`src/rtl/decode_pkg.sv`:
```
// Shared decode-stage constants: producer latencies, latency type, zero register.
package decode_pkg;

  localparam int unsigned LAT_W = 3;

  typedef logic [LAT_W-1:0] lat_t;

  localparam lat_t LAT_ALU  = 3'd1;
  localparam lat_t LAT_LOAD = 3'd2;
  localparam lat_t LAT_MUL  = 3'd4;
  localparam lat_t LAT_COPR = 3'd1;

  localparam int unsigned REG_ZERO = 0;

endpackage

```
`src/rtl/decode_scoreboard_if.sv`:
```
// Decode <-> scoreboard bundle: instruction operands, pipeline controls, hazard results.
interface decode_scoreboard_if #(
  parameter int unsigned REG_ADDR_WIDTH = 5,
  parameter int unsigned NUM_REGS       = 1 << REG_ADDR_WIDTH,
  parameter int unsigned LAT_WIDTH      = 3,
  parameter int unsigned NUM_SRC        = 2
);
  localparam int unsigned STALL_CNT_W = 16;

  logic                             i_valid;
  logic [NUM_SRC-1:0]               i_src_en;
  logic [NUM_SRC*REG_ADDR_WIDTH-1:0] i_src_addr;
  logic                             i_dst_en;
  logic [REG_ADDR_WIDTH-1:0]        i_dst_addr;
  logic [LAT_WIDTH-1:0]             i_dst_lat;
  logic                             i_hold;
  logic                             i_kill;
  logic                             i_flush;
  logic                             o_stall;
  logic                             o_issue;
  logic [NUM_SRC-1:0]               o_src_fwd;
  logic [NUM_REGS-1:0]              o_busy_mask;
  logic [STALL_CNT_W-1:0]           o_stall_cnt;

  // Decode side: presents the instruction, observes the verdict.
  modport master (
    output i_valid, i_src_en, i_src_addr, i_dst_en, i_dst_addr, i_dst_lat,
           i_hold, i_kill, i_flush,
    input  o_stall, o_issue, o_src_fwd, o_busy_mask, o_stall_cnt
  );

  // Scoreboard side.
  modport slave (
    input  i_valid, i_src_en, i_src_addr, i_dst_en, i_dst_addr, i_dst_lat,
           i_hold, i_kill, i_flush,
    output o_stall, o_issue, o_src_fwd, o_busy_mask, o_stall_cnt
  );

endinterface

```
`src/rtl/decode_scoreboard_sb_entry.sv`:
```
// One register's pending-write countdown: load on issue, decrement per free cycle,
// clear on flush, freeze on hold.
module sb_entry #(
  parameter int unsigned LAT_WIDTH = 3
) (
  input  logic                 i_clk,
  input  logic                 i_arst_n,
  input  logic                 load,
  input  logic [LAT_WIDTH-1:0] load_val,
  input  logic                 flush,
  input  logic                 hold,
  output logic [LAT_WIDTH-1:0] cnt,
  output logic                 zero_c
);

  assign zero_c = (cnt == '0);

  // Flush beats everything; a new issue beats the decrement of the same entry.
  always_ff @(posedge i_clk or negedge i_arst_n) begin
    if (!i_arst_n) begin
      cnt <= '0;
    end else if (flush) begin
      cnt <= '0;
    end else if (!hold) begin
      if (load) begin
        cnt <= load_val;
      end else if (!zero_c) begin
        cnt <= cnt - LAT_WIDTH'(1);
      end
    end
  end

endmodule

```
`src/rtl/decode_scoreboard.sv`:
```
// Decode-stage register scoreboard with per-register countdown counters.
// Optional macro DECODE_SB_FWD_EN: sources one cycle from ready take the bypass
// instead of stalling.
module decode_scoreboard
  import decode_pkg::*;
#(
  parameter int unsigned REG_ADDR_WIDTH = 5,
  parameter int unsigned NUM_REGS       = 1 << REG_ADDR_WIDTH,
  parameter int unsigned LAT_WIDTH      = LAT_W,
  parameter int unsigned NUM_SRC        = 2
) (
  input logic                i_clk,
  input logic                i_arst_n,
  decode_scoreboard_if.slave sb
);

`ifdef DECODE_SB_FWD_EN
  localparam int unsigned THR = 1;
`else
  localparam int unsigned THR = 0;
`endif
  localparam int unsigned STALL_CNT_W = 16;

  logic [NUM_REGS-1:0][LAT_WIDTH-1:0] cnt;
  logic [NUM_REGS-1:0]                zero_c;
  logic [NUM_SRC-1:0][LAT_WIDTH-1:0]  src_cnt;
  logic [LAT_WIDTH-1:0]               dst_cnt;
  logic [NUM_SRC-1:0]                 src_haz;
  logic [NUM_SRC-1:0]                 src_fwd;
  logic                               waw_haz;
  logic                               stall;
  logic                               issue;
  logic [STALL_CNT_W-1:0]             stall_cnt;

  // Register 0 is never pending.
  assign cnt[0]    = '0;
  assign zero_c[0] = 1'b1;

  // One countdown entry per tracked register.
  for (genvar r = 1; r < NUM_REGS; r++) begin : g_entry
    logic load_r;
    assign load_r = issue & sb.i_dst_en & (sb.i_dst_lat != '0)
                  & (sb.i_dst_addr == REG_ADDR_WIDTH'(r));
    sb_entry #(.LAT_WIDTH(LAT_WIDTH)) u_entry (
      .i_clk    (i_clk),
      .i_arst_n (i_arst_n),
      .load     (load_r),
      .load_val (sb.i_dst_lat),
      .flush    (sb.i_flush),
      .hold     (sb.i_hold),
      .cnt      (cnt[r]),
      .zero_c   (zero_c[r])
    );
  end

  // Counter value seen by each source operand.
  for (genvar k = 0; k < NUM_SRC; k++) begin : g_src
    assign src_cnt[k] = cnt[sb.i_src_addr[k*REG_ADDR_WIDTH +: REG_ADDR_WIDTH]];
  end

  assign dst_cnt = cnt[sb.i_dst_addr];

  // Source/WAW hazards, bypass select, stall and issue decisions.
  always_comb begin
    src_haz = '0;
    src_fwd = '0;
    for (int unsigned k = 0; k < NUM_SRC; k++) begin
      src_haz[k] = sb.i_valid & sb.i_src_en[k] & (src_cnt[k] > LAT_WIDTH'(THR));
`ifdef DECODE_SB_FWD_EN
      src_fwd[k] = sb.i_valid & sb.i_src_en[k] & ~sb.i_kill
                 & (src_cnt[k] == LAT_WIDTH'(1));
`endif
    end
    waw_haz = sb.i_valid & sb.i_dst_en & (dst_cnt > sb.i_dst_lat)
            & (sb.i_dst_addr != REG_ADDR_WIDTH'(REG_ZERO));
    stall   = ((|src_haz) | waw_haz) & ~sb.i_kill;
    issue   = sb.i_valid & ~stall & ~sb.i_hold & ~sb.i_kill;
  end

  // Saturating count of cycles lost to hazards while the pipe is moving.
  always_ff @(posedge i_clk or negedge i_arst_n) begin
    if (!i_arst_n) begin
      stall_cnt <= '0;
    end else if (stall && !sb.i_hold && (stall_cnt != '1)) begin
      stall_cnt <= stall_cnt + STALL_CNT_W'(1);
    end
  end

  assign sb.o_stall     = stall;
  assign sb.o_issue     = issue;
  assign sb.o_src_fwd   = src_fwd;
  assign sb.o_busy_mask = ~zero_c;
  assign sb.o_stall_cnt = stall_cnt;

endmodule

```
`src/flat_wrapper.sv`:
```
// flat-port wrapper written by rule: the top's interface ports become plain ports
module decode_scoreboard_flat import decode_pkg::*;
#(
  parameter int unsigned REG_ADDR_WIDTH = 5,
  parameter int unsigned NUM_REGS       = 1 << REG_ADDR_WIDTH,
  parameter int unsigned LAT_WIDTH      = LAT_W,
  parameter int unsigned NUM_SRC        = 2
)
  (i_clk, i_arst_n, sb_i_valid, sb_i_src_en, sb_i_src_addr, sb_i_dst_en, sb_i_dst_addr, sb_i_dst_lat, sb_i_hold, sb_i_kill, sb_i_flush, sb_o_stall, sb_o_issue, sb_o_src_fwd, sb_o_busy_mask, sb_o_stall_cnt);
  decode_scoreboard_if #(.REG_ADDR_WIDTH(REG_ADDR_WIDTH), .NUM_REGS(NUM_REGS), .LAT_WIDTH(LAT_WIDTH), .NUM_SRC(NUM_SRC)) sb_i ();
  input logic i_clk;
  input logic i_arst_n;
  input wire logic [$bits(sb_i.i_valid)-1:0] sb_i_valid;
  input wire logic [$bits(sb_i.i_src_en)-1:0] sb_i_src_en;
  input wire logic [$bits(sb_i.i_src_addr)-1:0] sb_i_src_addr;
  input wire logic [$bits(sb_i.i_dst_en)-1:0] sb_i_dst_en;
  input wire logic [$bits(sb_i.i_dst_addr)-1:0] sb_i_dst_addr;
  input wire logic [$bits(sb_i.i_dst_lat)-1:0] sb_i_dst_lat;
  input wire logic [$bits(sb_i.i_hold)-1:0] sb_i_hold;
  input wire logic [$bits(sb_i.i_kill)-1:0] sb_i_kill;
  input wire logic [$bits(sb_i.i_flush)-1:0] sb_i_flush;
  output wire logic [$bits(sb_i.o_stall)-1:0] sb_o_stall;
  output wire logic [$bits(sb_i.o_issue)-1:0] sb_o_issue;
  output wire logic [$bits(sb_i.o_src_fwd)-1:0] sb_o_src_fwd;
  output wire logic [$bits(sb_i.o_busy_mask)-1:0] sb_o_busy_mask;
  output wire logic [$bits(sb_i.o_stall_cnt)-1:0] sb_o_stall_cnt;
  assign sb_i.i_valid = sb_i_valid;
  assign sb_i.i_src_en = sb_i_src_en;
  assign sb_i.i_src_addr = sb_i_src_addr;
  assign sb_i.i_dst_en = sb_i_dst_en;
  assign sb_i.i_dst_addr = sb_i_dst_addr;
  assign sb_i.i_dst_lat = sb_i_dst_lat;
  assign sb_i.i_hold = sb_i_hold;
  assign sb_i.i_kill = sb_i_kill;
  assign sb_i.i_flush = sb_i_flush;
  assign sb_o_stall = sb_i.o_stall;
  assign sb_o_issue = sb_i.o_issue;
  assign sb_o_src_fwd = sb_i.o_src_fwd;
  assign sb_o_busy_mask = sb_i.o_busy_mask;
  assign sb_o_stall_cnt = sb_i.o_stall_cnt;
  decode_scoreboard #(.REG_ADDR_WIDTH(REG_ADDR_WIDTH), .NUM_REGS(NUM_REGS), .LAT_WIDTH(LAT_WIDTH), .NUM_SRC(NUM_SRC)) u_core (.i_clk(i_clk), .i_arst_n(i_arst_n), .sb(sb_i));
endmodule
```
`config.mk`:
```
export PLATFORM = ihp-sg13g2
export DESIGN_NAME = decode_scoreboard_flat
export DESIGN_NICKNAME = d
export VERILOG_FILES = /design/src/rtl/decode_pkg.sv /design/src/rtl/decode_scoreboard_if.sv /design/src/rtl/decode_scoreboard_sb_entry.sv /design/src/rtl/decode_scoreboard.sv /design/src/flat_wrapper.sv
export SDC_FILE = /design/constraint.sdc
export NUM_CORES = 1
export LEC_CHECK = 0
export ABC_CLOCK_PERIOD_IN_PS = 6100
export BUFFER_PORTS_ARGS = -buffer_cell sg13g2_buf_2
export CORE_MARGIN = 35
export CORE_UTILIZATION = 25
export CTS_BUF_LIST = sg13g2_buf_8 sg13g2_buf_16
export CTS_CLUSTER_DIAMETER = 30
export DETAILED_ROUTE_END_ITERATION = 16
export GPL_TIMING_DRIVEN = 1
export RECOVER_POWER = 25
export SLEW_MARGIN = 20
export SYNTH_ARGS = -nofsm -noshare
export SYNTH_HDL_FRONTEND = slang
export SYNTH_SLANG_ARGS = --single-unit
```
`constraint.sdc`:
```
create_clock -name i_clk -period 6.1 [get_ports i_clk]
set_input_delay 1.22 -clock i_clk [delete_from_list [all_inputs] [get_ports i_clk]]
set_output_delay 1.22 -clock i_clk [all_outputs]
set_load 0.02 [all_outputs]
```
Yosys cells after proc, flatten, opt, wreduce, memory -nomap -nowiden
Index checks and enable logic that the tools add are counted.
Operators by class
  $lt $le $gt $ge: 6
  reductions and logical operators: 68
  equal/unequal tests: 64
  $add $sub $neg: 32
  multiplexer cells: 130
  bitwise gates (word level): 49
Operator list (count)
  $mux 3: 127
  $logic_not 3->1: 31
  $ne 3x2->1 const B: 31
  $sub 3x1->3 const B: 31
  $eq 5x5->1 const B: 16
  $reduce_and 2->1: 31
  $bmux 3 s5: 3
  $and 1x1->1: 44
  $eq 5x4->1 const B: 8
  $not 32->32: 1
  $eq 5x3->1 const B: 4
  $lt 5x6->1 const B: 3
  $add 16x1->16 const B: 1
  $ne 16x16->1 const B: 1
  $eq 5x2->1 const B: 2
  $gt 3x1->1 const B: 2
  $eq 5x1->1 const B: 1
  $reduce_bool 5->1: 1
  $gt 3x3->1: 1
  $not 1->1: 3
  $reduce_bool 3->1: 1
  $logic_and 1x1->1: 2
  $ne 2x1->1 const B: 1
  $reduce_or 2->1: 1
  other kinds (2): 2
Storage, ports and cells
  output and inout bits: 52
  bits in registers: 109
  input bits: 27

Longest topological paths before layout
Gate-level depths: netlist of the first run.
  word-level depth: 17
  depth in mapped cells: 14
  mapped depth without buffers: 10

Modules after synthesis
Synthesis of the first run repeated with hierarchy kept, for this count alone.
Unflattened totals
  cells, all modules: 1061
  area, all modules: 15624.3 µm²
Modules (own cells, without submodules)
  sb_entry (u_core.g_entry[10].u_entry ...): area each 339.3 µm², times used 30, cells an instance 22
  decode_scoreboard: area each 5114.6 µm², times used 1, cells an instance 379
  sb_entry (u_core.g_entry[4].u_entry): area each 332.0 µm², times used 1, cells an instance 22

Worst setup path after synthesis of the first run
Ideal clock, no wire load.
  kind: input -> output
  start: in sb_i_dst_addr[1]
  end: out sb_o_issue
  arrival: 2.673 ns
  data required time: 4.880 ns
  stages on the path: 13
  setup slack: 2.207 ns
  cell sequence: buf_8 > buf_16 > buf_2 > mux2_1 > a221oi_1 > nor3_1 > a21o_1 > o21ai_1 > a21o_1 > and4_1 > buf_2 > buf_2 > and2_1
Between the ends
  word-level cells in the longest chain between the ends: 11
RTL lines
  from (decl): line flat_wrapper.sv:17  | input wire logic [$bits(sb_i.i_dst_addr)-1:0] sb_i_dst_addr;
  $bmux 3 s5: line decode_scoreboard.sv:61  | assign dst_cnt = cnt[sb.i_dst_addr];
  $mux 3 (not written as such): line decode_scoreboard.sv:61
  $gt 3x3->1: line decode_scoreboard.sv:74  | waw_haz = sb.i_valid & sb.i_dst_en & (dst_cnt > sb.i_dst_lat)
  $and 1x1->1: line decode_scoreboard.sv:74
  $and 1x1->1 *: line decode_scoreboard.sv:75  | & (sb.i_dst_addr != REG_ADDR_WIDTH'(REG_ZERO));
  $or 1x1->1 *: line decode_scoreboard.sv:76  | stall = ((|src_haz) | waw_haz) & ~sb.i_kill;
  $and 1x1->1 *: line decode_scoreboard.sv:76
  $not 1->1 *: line decode_scoreboard.sv:77  | issue = sb.i_valid & ~stall & ~sb.i_hold & ~sb.i_kill;
  $and 1x1->1 * (3 in a row): line decode_scoreboard.sv:77
  to (decl): line flat_wrapper.sv:23  | output wire logic [$bits(sb_i.o_issue)-1:0] sb_o_issue;
Every way passes the cells marked *; elsewhere a longest branch is shown, timed or not. The select of a mux whose other input is x is not followed.

Final worst setup path of the first run
Ends and elaborated chain as after synthesis.

==> reports/qor.yml, run 1 <==
status: "complete, but fails checks"
violations: "fanout limit"
drv_cap: 0
max_freq_mhz: 214
rsz0062_at_grt: "false"
antenna_found_initial: 0
grt_usage: 0.0520
dominantRegCellSynth: "dfrbpq_1"
hp-start: "u_core.sb.o_stall_cnt[1]"
die_w_um: 321
cp_slowest_cell: "buf_1"
maxSlewViolCount: 0
synthTopCellsByArea: "dfrbpq_1 34%, mux2_1 6.6%, mux4_1 6.1%"
worstPathCellList: "buf_2 -> buf_1 -> buf_1 -> buf_1 -> mux4_1 -> nand2_1 -> o21ai_1 -> a21o_1 -> o21ai_1 -> a21o_1 -> and4_1 -> and2_1 -> buf_2"
grt_overflow_total: 0
drt-total-wl_mm: 41.3
finalCoreUtilization: 0.270
dieArea_um2: 103000
wirelength_metal2_mm: 20.5
syn2layout_area_growth_pct: 5.91
nWellTaps: 0
cts_buffers: 17
p_comb_frac: 0.112
yosys_warnings: 1
antenna_left: 0
r2r_end: "u_core.g_entry[15].u_entry.cnt[1]"
maxSlewHeadroom: 0.781
critical_path_class: "input port to output pin"
ys_ff_latch: 109
fin_cells: 1144
setup.worst_path.start: "sb_i_dst_addr[1]"
num_rows: 65
max_stage_delay_ns: 0.32
postCtsHoldBufs: 0
worst-path-buf-inv: 5
coreArea_um2: 61600
grt_pass1_vias: 8112
finalHoldViolations: 0
cts_setup_buffers: 0
crit_arrival_ns: 3.46
p_clk_frac: 0.338
gp_congestion: 0.492
drt-vias-per-instance: 7.12
tightest_slew_ns: 0.549
fin_skew_ns: 0.0178
synth_top_area_frac: 0.340
hp-class: "register to register"
crit_path_frequent_cell: "buf_1"
drv_fanout: 1
setup_viol: 0
seq_area_frac_synth: 0.340
dr.pass1.iters: 4
min_period_over_period: 0.767
drc: 0
grt_pass1_wl_mm: 61.5
hold_ws_ns: 0.289
pwr-share-seq: 0.551
metal3_length_mm: 18.7
die_h_um: 321
cts.path.max_buffers: 2
startpoint_type: "input port"
setup_tns_ns: 0
r2r-start: "u_core.g_entry[11].u_entry.cnt[0]"
ctsRootBufferMaster: "buf_8"
pin_count: 79
power_density_nw_per_um2: 110
p_leak_nw: 2880
placed_cells: 1124
switchingPower_mw: 0.366
num_vias: 8143
reg2reg_depth: 11
end_kind: "output pin"
port_buffers: 75
synthDistinctLibCells: 37
wl_metal4_mm: 2.11
drt-wirelength-per-cell_um: 36.1
path_delay_family: "buffers and inverters"
syn_inst: 1079
cts_resized: 0
required_ns: 4.88
grt_max_degree: 17
topRoutingLayerUsed: "Metal5"
netSwitchingFraction: 0.199
drive_above_1_share: 0.106
clock_sinks: 109
final_nets: 1170
netlist_area_um2: 15700
h-tree-depth: 4
initial_core_util: 0.255
cts_tree: "done"
first_iter_violations: 585
cp_max_fo: 8
path_clk_slew_ns: 0.03
insertion_delay_ns: 0.31
cp-endpoint: "sb_o_issue"
period_minus_slack_ns: 4.68
dp_hpwl_mm: 33.0
vdd_drop_max_uv: 2370
cp.depth: 13
p_int_mw: 1.46
synth_area_per_cell_um2: 14.6
antenna_cells: 0
yosysTopAreaCell: "dfrbpq_1"
r2r_setup_slack_ns: 3.45
final cells by class:
cell class | count | area (µm²)
Clock buffer | 17 | 749
Clock inverter | 3 | 16.3
Fill cell | 4212 | 44900
Inverter | 62 | 341
Multi-Input combinational cell | 784 | 8850
Sequential cell | 109 | 5340
Tie cell | 3 | 21.8
Timing Repair Buffer | 166 | 1320
sequential cells by signal (all words and copies together), names as in the netlist:
signal / flops
u_core.sb.o_stall_cnt: 16
u_core.g_entry.u_entry.cnt: 93
worst reg2reg max path, stage delays in order, from the launching register on:
cell and delay [ns]:
dfrbpq_1 0.23, nor3_1 0.43, a22oi_1 0.17, a21oi_1 0.10, a221oi_1 0.09, a22oi_1 0.26, nand2_1 0.23, buf_1 0.26
buf_1 0.24, nor3_2 0.22, mux2_1 0.20, a21o_1 0.10
synthesized netlist by cell type, types with 5 or more instances:
master    instances
a21o_1           47
a21oi_1          53
a221oi_1         10
a22oi_1          21
and2_1           27
and4_1            5
buf_1            82
buf_2            26
buf_4             6
buf_8             7
dfrbpq_1        109
inv_1            60
mux2_1           57
mux4_1           25
nand2_1          99
nand2b_1         11
nand3_1          85
nand4_1          11
nor2_1           88
nor2b_1          28
nor3_1           52
nor3_2           27
nor4_1           15
o21ai_1          46
or2_1            15
or3_1            18
or4_1            21
xnor2_1           7
xor2_1            6
layer usage:
| metal | global-route usage | vias to the layer above |
|---|---|---|
| Metal1 | - | 3978 |
| Metal5 | 0 | - |
| Metal4 | 0.00209 | 2 |
| Metal2 | 0.125 | 3851 |
| Metal3 | 0.0844 | 312 |
cell usage in the layout (no fill, tap or decap), types with 3 or more instances in the layout:
master,n
nand2_1,99
nor3_2,27
buf_1,101
a21oi_1,53
a22oi_1,21
tielo,3
mux2_1,57
or3_1,18
a21o_1,47
mux4_1,25
nand3_1,85
and2_1,27
or2_1,15
and4_1,5
buf_2,65
or4_1,21
nor2b_1,28
nor3_1,52
o21ai_1,46
buf_16,16
nor4_1,15
nand4_1,11
xnor2_1,7
a221oi_1,10
dfrbpq_1,109
nand2b_1,11
xor2_1,6
nor2_1,88
inv_1,63
cells by family (layout without fill, tap and decap cells):
kind of cell              count (synthesis)  after routing  synth area share
and+or+nand+nor                         512            512             0.306
buffers and inverters                   185            248            0.0964
AOI/OAI and AO/OA                       177            177             0.119
DFF                                     109            109             0.340
muxes                                    82             82             0.126
xor gates and xnor gates                 13             13            0.0120
other                                     1              3          0.000462
power groups by stage:
stage          sequential [mW]  combinational [mW]  clock (mW)
5_1_grt                   1.01               0.224       0.652
6_report                  1.01               0.205       0.619
3_3_place_gp              1.02               0.205           0
4_1_cts                   1.01               0.210       0.624
3_5_place_dp              1.02               0.209           0
2_1_floorplan             1.03               0.132           0
per-stage QoR:
step | setup slack, ns | power (mW) | cell area [µm²]
final | 1.42 | 1.83 | 16600
after global routing | 1.27 | 1.89 | 16600
after CTS | 1.42 | 1.84 | 16700
after detailed placement | 1.42 | 1.23 | 15900
after global placement | 1.53 | 1.22 | 15900
after floorplan | 2.21 | 1.16 | 15700
worst min-delay path by stage:
| stage | endpoint | cells past startpoint |
|---|---|---|
| floorplan | u_core.g_entry[29].u_entry.cnt[2] | 2 |
| global placement | u_core.sb.o_stall_cnt[6] | 1 |
| detailed placement | u_core.sb.o_stall_cnt[6] | 1 |
| CTS | u_core.sb.o_stall_cnt[6] | 1 |
| global route | u_core.sb.o_stall_cnt[1] | 1 |
| finish | u_core.sb.o_stall_cnt[1] | 1 |
(Power assumes the default switching activity.)
==> run 2, diff against run 1 <==
- ABC_CLOCK_PERIOD_IN_PS: 6100 -> 4500
- clock period: 6.1 -> 4.5 ns (I/O delays scaled with it)
==> run 2 against run 1 <==
The run still ends with fanout limit unresolved. Global-route usage increased by 0.095 points. Sequential power grew 36%. Clock power increased by 35%. Clock skew fell by 0.012 ns. Routed wire length up 2.4%. Largest cell class unchanged. Largest power group unchanged. Highest routed layer unchanged.
==> reports/qor.yml, run 2 (synthesis gave the netlist of run 1 again) <==
status: "complete, but fails checks"
violations: "fanout limit"
max_stage_delay_ns: 0.28  # -0.04 ns
end_kind: "output pin"
ctsRootBufferMaster: "buf_8"
finalHoldViolations: 0  # unchanged
maxSlewHeadroom: 0.783  # +0.00209
period_minus_slack_ns: 3.69
rsz0062_at_grt: "false"
required_ns: 3.60  # -1.28 ns
p_int_mw: 1.99  # +36%
seqCellArea_um2: 5340  # unchanged
p_clk_frac: 0.336  # -0.002
first_iter_violations: 616  # +5.3%
syn2layout_area_growth_pct: 6.15
die_w_um: 321  # unchanged
pin_count: 79  # unchanged
finalCoreUtilization: 0.271  # +0.000619
min_period_over_period: 0.821
grt_pass1_wl_mm: 62.4  # +1.5%
fin_cells: 1147  # +0.26%
die_h_um: 321  # unchanged
fin_skew_ns: 0.00543  # -0.0123 ns
layout_commonest_cell: "dfrbpq_1"
regMostFlops: "u_core.g_entry.u_entry.cnt"
dieArea_um2: 103000  # unchanged
largest_reg_flops: 93  # unchanged
max_freq_mhz: 271
postCtsHoldBufs: 0  # unchanged
cts.path.max_buffers: 2  # unchanged
initial_core_util: 0.255  # unchanged
drv_fanout: 1  # unchanged
grt_usage: 0.0529  # +0.000950
vdd_drop_max_uv: 2480  # +4.6%
coreArea_um2: 61600  # unchanged
dp_hpwl_mm: 34.0  # +2.9%
worstPathCellList: "buf_2 -> buf_1 -> buf_1 -> mux2_1 -> a221oi_1 -> nor3_1 -> a21o_1 -> o21ai_1 -> a21o_1 -> and4_1 -> and2_1 -> buf_2"
hp-class: "register to register"
nFillCells: 4212  # unchanged
final_cell_mix: "109 x dfrbpq_1, 99 x nand2_1, 95 x buf_1"
cts_setup_buffers: 0  # unchanged
placed_cells: 1127  # +0.27%
path_delay_family: "buffers and inverters"
h-tree-depth: 4  # unchanged
cp_max_fo: 8  # unchanged
pwr-share-seq: 0.550  # about the same
switchingPower_mw: 0.496  # +36%
drc: 0  # unchanged
cp_slowest_cell: "buf_1"
cts_tree: "done"
antenna_cells: 0  # unchanged
num_vias: 8165  # +0.27%
antenna_left: 0  # unchanged
startpoint_type: "input port"
drt-total-wl_mm: 42.3  # +2.4%
setup_viol: 0  # unchanged
critical_path_class: "input port to output pin"
final_nets: 1173  # +0.26%
antenna_found_initial: 0  # unchanged
grt_overflow_total: 0  # unchanged
r2r_setup_slack_ns: 1.77  # -1.68 ns
nWellTaps: 0  # unchanged
cts_buffers: 17  # unchanged
drt-vias-per-instance: 7.12  # about the same
path_clk_slew_ns: 0.03  # about the same
drv_cap: 0  # unchanged
tightest_slew_ns: 0.544  # -0.00524 ns
worst-path-buf-inv: 4  # -1
multi_input_area_um2: 8850  # unchanged
setup_tns_ns: 0  # unchanged
hold_ws_ns: 0.286  # -0.00389 ns
grt_pass1_vias: 8030  # -1.0%
drt-wirelength-per-cell_um: 36.9  # +2.2%
grt_max_degree: 17  # unchanged
power_density_nw_per_um2: 149  # +35%
drive_above_1_share: 0.113  # +0.00757
dr.pass1.iters: 5  # +1
num_rows: 65  # unchanged
cts_resized: 0  # unchanged
clock_sinks: 109  # unchanged
crit_arrival_ns: 2.79  # -0.67 ns
insertion_delay_ns: 0.31  # about the same
p_leak_nw: 2870  # about the same
gp_congestion: 0.501  # +1.7%
p_comb_frac: 0.114  # +0.002
port_buffers: 75  # unchanged
netSwitchingFraction: 0.199  # -0.000316
maxSlewViolCount: 0  # unchanged
## run 2: changes by cell type in the layout (fill, tap and decap cells not counted), sizes merged
cell / before / now
buf: 183 / 186
## run 2: cell type report
type	instances	area share
tie	3	0.00131
clock buffer	17	0.0449
clock inverter	3	0.000979
sequential	109	0.320
inverter	62	0.0205
timing repair buffer	169	0.0816
multi-input combinational	784	0.531
## run 2: through the flow
stage / worst slack, ns / area [µm²] / total power, mW
5_1_grt: 0.646 / 16700 / 2.56
3_5_place_dp: 0.785 / 15900 / 1.67
3_3_place_gp: 0.862 / 15900 / 1.66
4_1_cts: 0.779 / 16700 / 2.50
2_1_floorplan: 1.25 / 15700 / 1.57
6_report: 0.806 / 16700 / 2.49
## run 2: power groups by stage
stage          combinational [mW]  clock, mW  sequential [mW]
2_1_floorplan               0.179          0             1.39
3_3_place_gp                0.279          0             1.38
3_5_place_dp                0.284          0             1.38
4_1_cts                     0.285      0.847             1.37
5_1_grt                     0.308      0.880             1.37
6_report                    0.283      0.837             1.37
## run 2: final timing paths
check | startpoint | to | depth (start not counted)
max | sb_i_dst_addr[1] | sb_o_issue | 12
min | u_core.sb.o_stall_cnt[6] | u_core.sb.o_stall_cnt[6] | 1
max in group asynchronous | i_arst_n | u_core.sb.o_stall_cnt[1] | 4
min in group asynchronous | i_arst_n | u_core.g_entry[30].u_entry.cnt[2] | 1
min reg2reg | u_core.sb.o_stall_cnt[6] | u_core.sb.o_stall_cnt[6] | 1
max reg2reg | u_core.g_entry[11].u_entry.cnt[0] | u_core.g_entry[5].u_entry.cnt[1] | 11
## run 2: layer usage
layer	up-vias	GRT usage	share of wire	routed length, µm
Metal5	-	0	0.00064	27
Metal4	10	0.00168	0.048	2040
Metal3	294	0.0843	0.45	19000
Metal2	3867	0.130	0.50	21200
Metal1	3994	-	-	-
==> run 3, diff against run 2 <==
- ABC_AREA: not set -> 1
- ABC_CLOCK_PERIOD_IN_PS: 4500 -> 3200
- clock period: 4.5 -> 3.2 ns (I/O delays scaled with it)
==> run 3 against run 2 <==
The run still ends with fanout limit unresolved. Die area grew 9.5%. Critical path depth grew 6. Count of clock-buffer cells in the layout did not move. Critical path type unchanged. Synthesized cell count up 34%.
==> reports/qor.yml, run 3 <==
coreArea_um2: 69200  # +12%
dominantRegCellSynth: "dfrbpq_1"
pwr-share-seq: 0.424  # -0.126
dieArea_um2: 113000  # +9.5%
worstPathCellList: "buf_2 -> inv_8 -> nor2_2 -> buf_1 -> nand2_1 -> nand2_1 -> nor2_1 -> nor2_1 -> nor2_1 -> a21oi_1 -> nand2_1 -> nand2_1 -> nand2_2 -> nand2_2 -> nand2_2 -> nand2_1 -> and2_1 -> buf_2"
seq_area_frac_synth: 0.303  # -0.0370
min_period_over_period: 0.909
antenna_cells: 0  # unchanged
switchingPower_mw: 2.56  # +420%
synth_common_cells: "528 x nand2_1, 139 x nor2_1, 109 x dfrbpq_1"
final_nets: 1591  # +36%
layout_commonest_cell: "nand2_1"
grt_overflow_total: 0  # unchanged
path_clk_slew_ns: 0.03  # about the same
tightest_slew_ns: 0.496  # -0.0476 ns
synth_area_per_cell_um2: 12.2  # -16%
required_ns: 2.56  # -1.04 ns
metal3_length_mm: 21.0  # +11%
h-tree-depth: 4  # unchanged
dr.pass1.iters: 5  # unchanged
drive_above_1_share: 0.189  # +0.0758
grt_pass1_wl_mm: 67.6  # +8.3%
first_iter_violations: 524  # -15%
num_rows: 69  # +6.2%
die_w_um: 336  # +4.6%
setup_tns_ns: 0  # unchanged
synth_top_area_frac: 0.303  # -0.0370
p_int_mw: 4.41  # +120%
synth_compound_area_frac: 0.0660  # -0.0529
r2r_end: "u_core.g_entry[17].u_entry.cnt[1]"
max_freq_mhz: 344
min_to: "u_core.sb.o_stall_cnt[5]"
crit_path_frequent_cell: "nand2_1"
p_clk_frac: 0.169  # -0.167
hold_ws_ns: 0.301  # +0.0150 ns
synthTopCellsByArea: "dfrbpq_1 30%, nand2_1 22%, nor3_2 6.3%"
crit_arrival_ns: 2.27  # -0.52 ns
cts_tree: "done"
grt_usage: 0.0525  # -0.000461
dp_hpwl_mm: 37.6  # +10%
drt-wirelength-per-cell_um: 29.0  # -21%
vdd_drop_max_uv: 24200  # +870%
violations: "fanout limit"
fin_area_um2: 18700  # +12%
finalCoreUtilization: 0.271  # -0.000347
synth-xor-area-share: 0.0568  # +0.0448
startpoint_type: "input port"
max_stage_delay_ns: 0.25  # -0.03 ns
postCtsHoldBufs: 0  # unchanged
synthDistinctLibCells: 32  # -14%
regMostFlops: "u_core.g_entry.u_entry.cnt"
period_minus_slack_ns: 2.91
ys_ff_latch: 109  # unchanged
clock_sinks: 109  # unchanged
cts_setup_buffers: 0  # unchanged
insertion_delay_ns: 0.31  # about the same
nFillCells: 4884  # +16%
muxShareOfSynthArea: 0  # -0.126
drv_fanout: 1  # unchanged
yosysMostFrequentCell: "nand2_1"
cts.path.max_buffers: 2  # unchanged
yosysTopAreaCell: "dfrbpq_1"
power_density_nw_per_um2: 372  # +150%
antenna_left: 0  # unchanged
grt_max_degree: 17  # unchanged
syn_inst: 1446  # +34%
cp_slowest_cell: "buf_1"
maxSlewHeadroom: 0.802  # +0.0190
hold-path-cell-count: 2  # +1
gp_congestion: 0.530  # +5.8%
r2r-start: "u_core.g_entry[3].u_entry.cnt[0]"
status: "complete, but fails checks"
cts_buffers: 17  # unchanged
finalHoldViolations: 0  # unchanged
largest_reg_flops: 93  # unchanged
syn2layout_area_growth_pct: 6.27
r2r_setup_slack_ns: 0.60  # -1.17 ns
ctsRootBufferMaster: "buf_8"
wl_metal4_mm: 2.12  # +3.9%
drt-total-wl_mm: 45.4  # +7.4%
antenna_found_initial: 0  # unchanged
p_leak_nw: 3210  # +12%
initial_core_util: 0.255  # -0.000599
netSwitchingFraction: 0.367  # +0.168
setup_viol: 0  # unchanged
yosys_warnings: 1  # unchanged
pin_count: 79  # unchanged
hp-class: "register to register"
drc: 0  # unchanged
die_h_um: 336  # +4.6%
fin_skew_ns: 0.0116  # +0.00616 ns
p_comb_frac: 0.408  # +0.294
cts_resized: 0  # unchanged
post_synth_and_or_nand_nor_area_fraction: 0.485  # +0.179
num_vias: 9457  # +16%
end_kind: "output pin"
drt-vias-per-instance: 6.04  # -15%
final_cell_mix: "528 x nand2_1, 139 x nor2_1, 109 x dfrbpq_1"
rsz0062_at_grt: "false"
nWellTaps: 0  # unchanged
port_buffers: 75  # unchanged
netlist_area_um2: 17600  # +12%
drv_cap: 0  # unchanged
postPlaceCellArea_um2: 18000  # +13%
critical_path_class: "input port to output pin"
hp-start: "u_core.sb.o_stall_cnt[5]"
wirelength_metal2_mm: 22.3  # +5.0%
cp_max_fo: 8  # unchanged
reg2reg_depth: 17  # +6
maxSlewViolCount: 0  # unchanged
synth_comb_area_leader: "simple AND/OR/NAND/NOR gates"
grt_pass1_vias: 9255  # +15%
## run 3: changes by cell type after synthesis, moves of 29 or more
cell / delta
nand2_1: +429
buf_1: -61
mux2_1: -57
o21ai_1: +57
nor2_1: +51
a21o_1: -47
nor3_1: -43
nor3_2: +41
nand2_2: +40
a21oi_1: -29
inv_1: +29
nand2b_2: +29
## run 3: area by class of cell
type	count	area (µm²)	share of cell area
multi-input cells	1173	10700	0.572
flip-flops and latches	109	5340	0.285
repair buffers	163	1330	0.0708
clock buffers	17	749	0.0400
inverters	97	568	0.0303
tie cells	3	21.8	0.00116
clock inverters	3	16.3	0.000872
## run 3: critical path: cells and delay by family
kind | cells | cell delay [ns]
AO/OA/AOI/OAI | 1 | 0.07
AND/OR/NAND/NOR | 13 | 0.97
buffers and inverters | 4 | 0.56
## run 3: power groups by stage
stage,Sequential (mW),Combinational (mW),Clock (mW)
floorplan,2.79,2.05,0
global placement,2.96,2.84,0
detailed placement,2.97,2.88,0
CTS,2.95,2.90,1.20
global route,3.01,3.18,1.24
finish,2.95,2.84,1.18
## run 3: worst max-delay path by stage
stage                      from                           endpoint  slack (ns)  depth (start not counted)
6_report       sb_i_dst_addr[1]                         sb_o_stall        0.29                         18
4_1_cts        sb_i_dst_addr[1]                         sb_o_stall        0.29                         18
5_1_grt        sb_i_dst_addr[1]                         sb_o_stall         0.1                         18
2_1_floorplan  sb_i_dst_addr[0]                         sb_o_issue        0.91                         16
3_5_place_dp   sb_i_dst_addr[0]  u_core.g_entry[17].u_entry.cnt[1]        0.18                         22
3_3_place_gp   sb_i_dst_addr[0]  u_core.g_entry[17].u_entry.cnt[1]        0.17                         22
## run 3: kinds of logic (layout without fill, tap and decap cells)
family                    after synthesis  in the layout
AOI/OAI and AO/OA                     128            128
and+or+nand+nor                       976            976
xor gates and xnor gates               69             69
DFF                                   109            109
other                                   1              3
buffers and inverters                 163            280
## run 3: routing by layer
layer   global-route usage  vias to the layer above  part of all wire
Metal3              0.0882                      298              0.46
Metal1                   -                     4837                 -
Metal4            0.000710                        0             0.047
Metal5                   0                        -                 0
Metal2               0.124                     4322              0.49
## run 3: metrics by stage
stage / power [mW] / setup slack [ns] / instances
finish: 6.97 / 0.292 / 1565
global route: 7.43 / 0.100 / 1565
CTS: 7.05 / 0.287 / 1565
detailed placement: 5.85 / 0.183 / 1545
global placement: 5.80 / 0.174 / 1545
floorplan: 4.84 / 0.912 / 1448
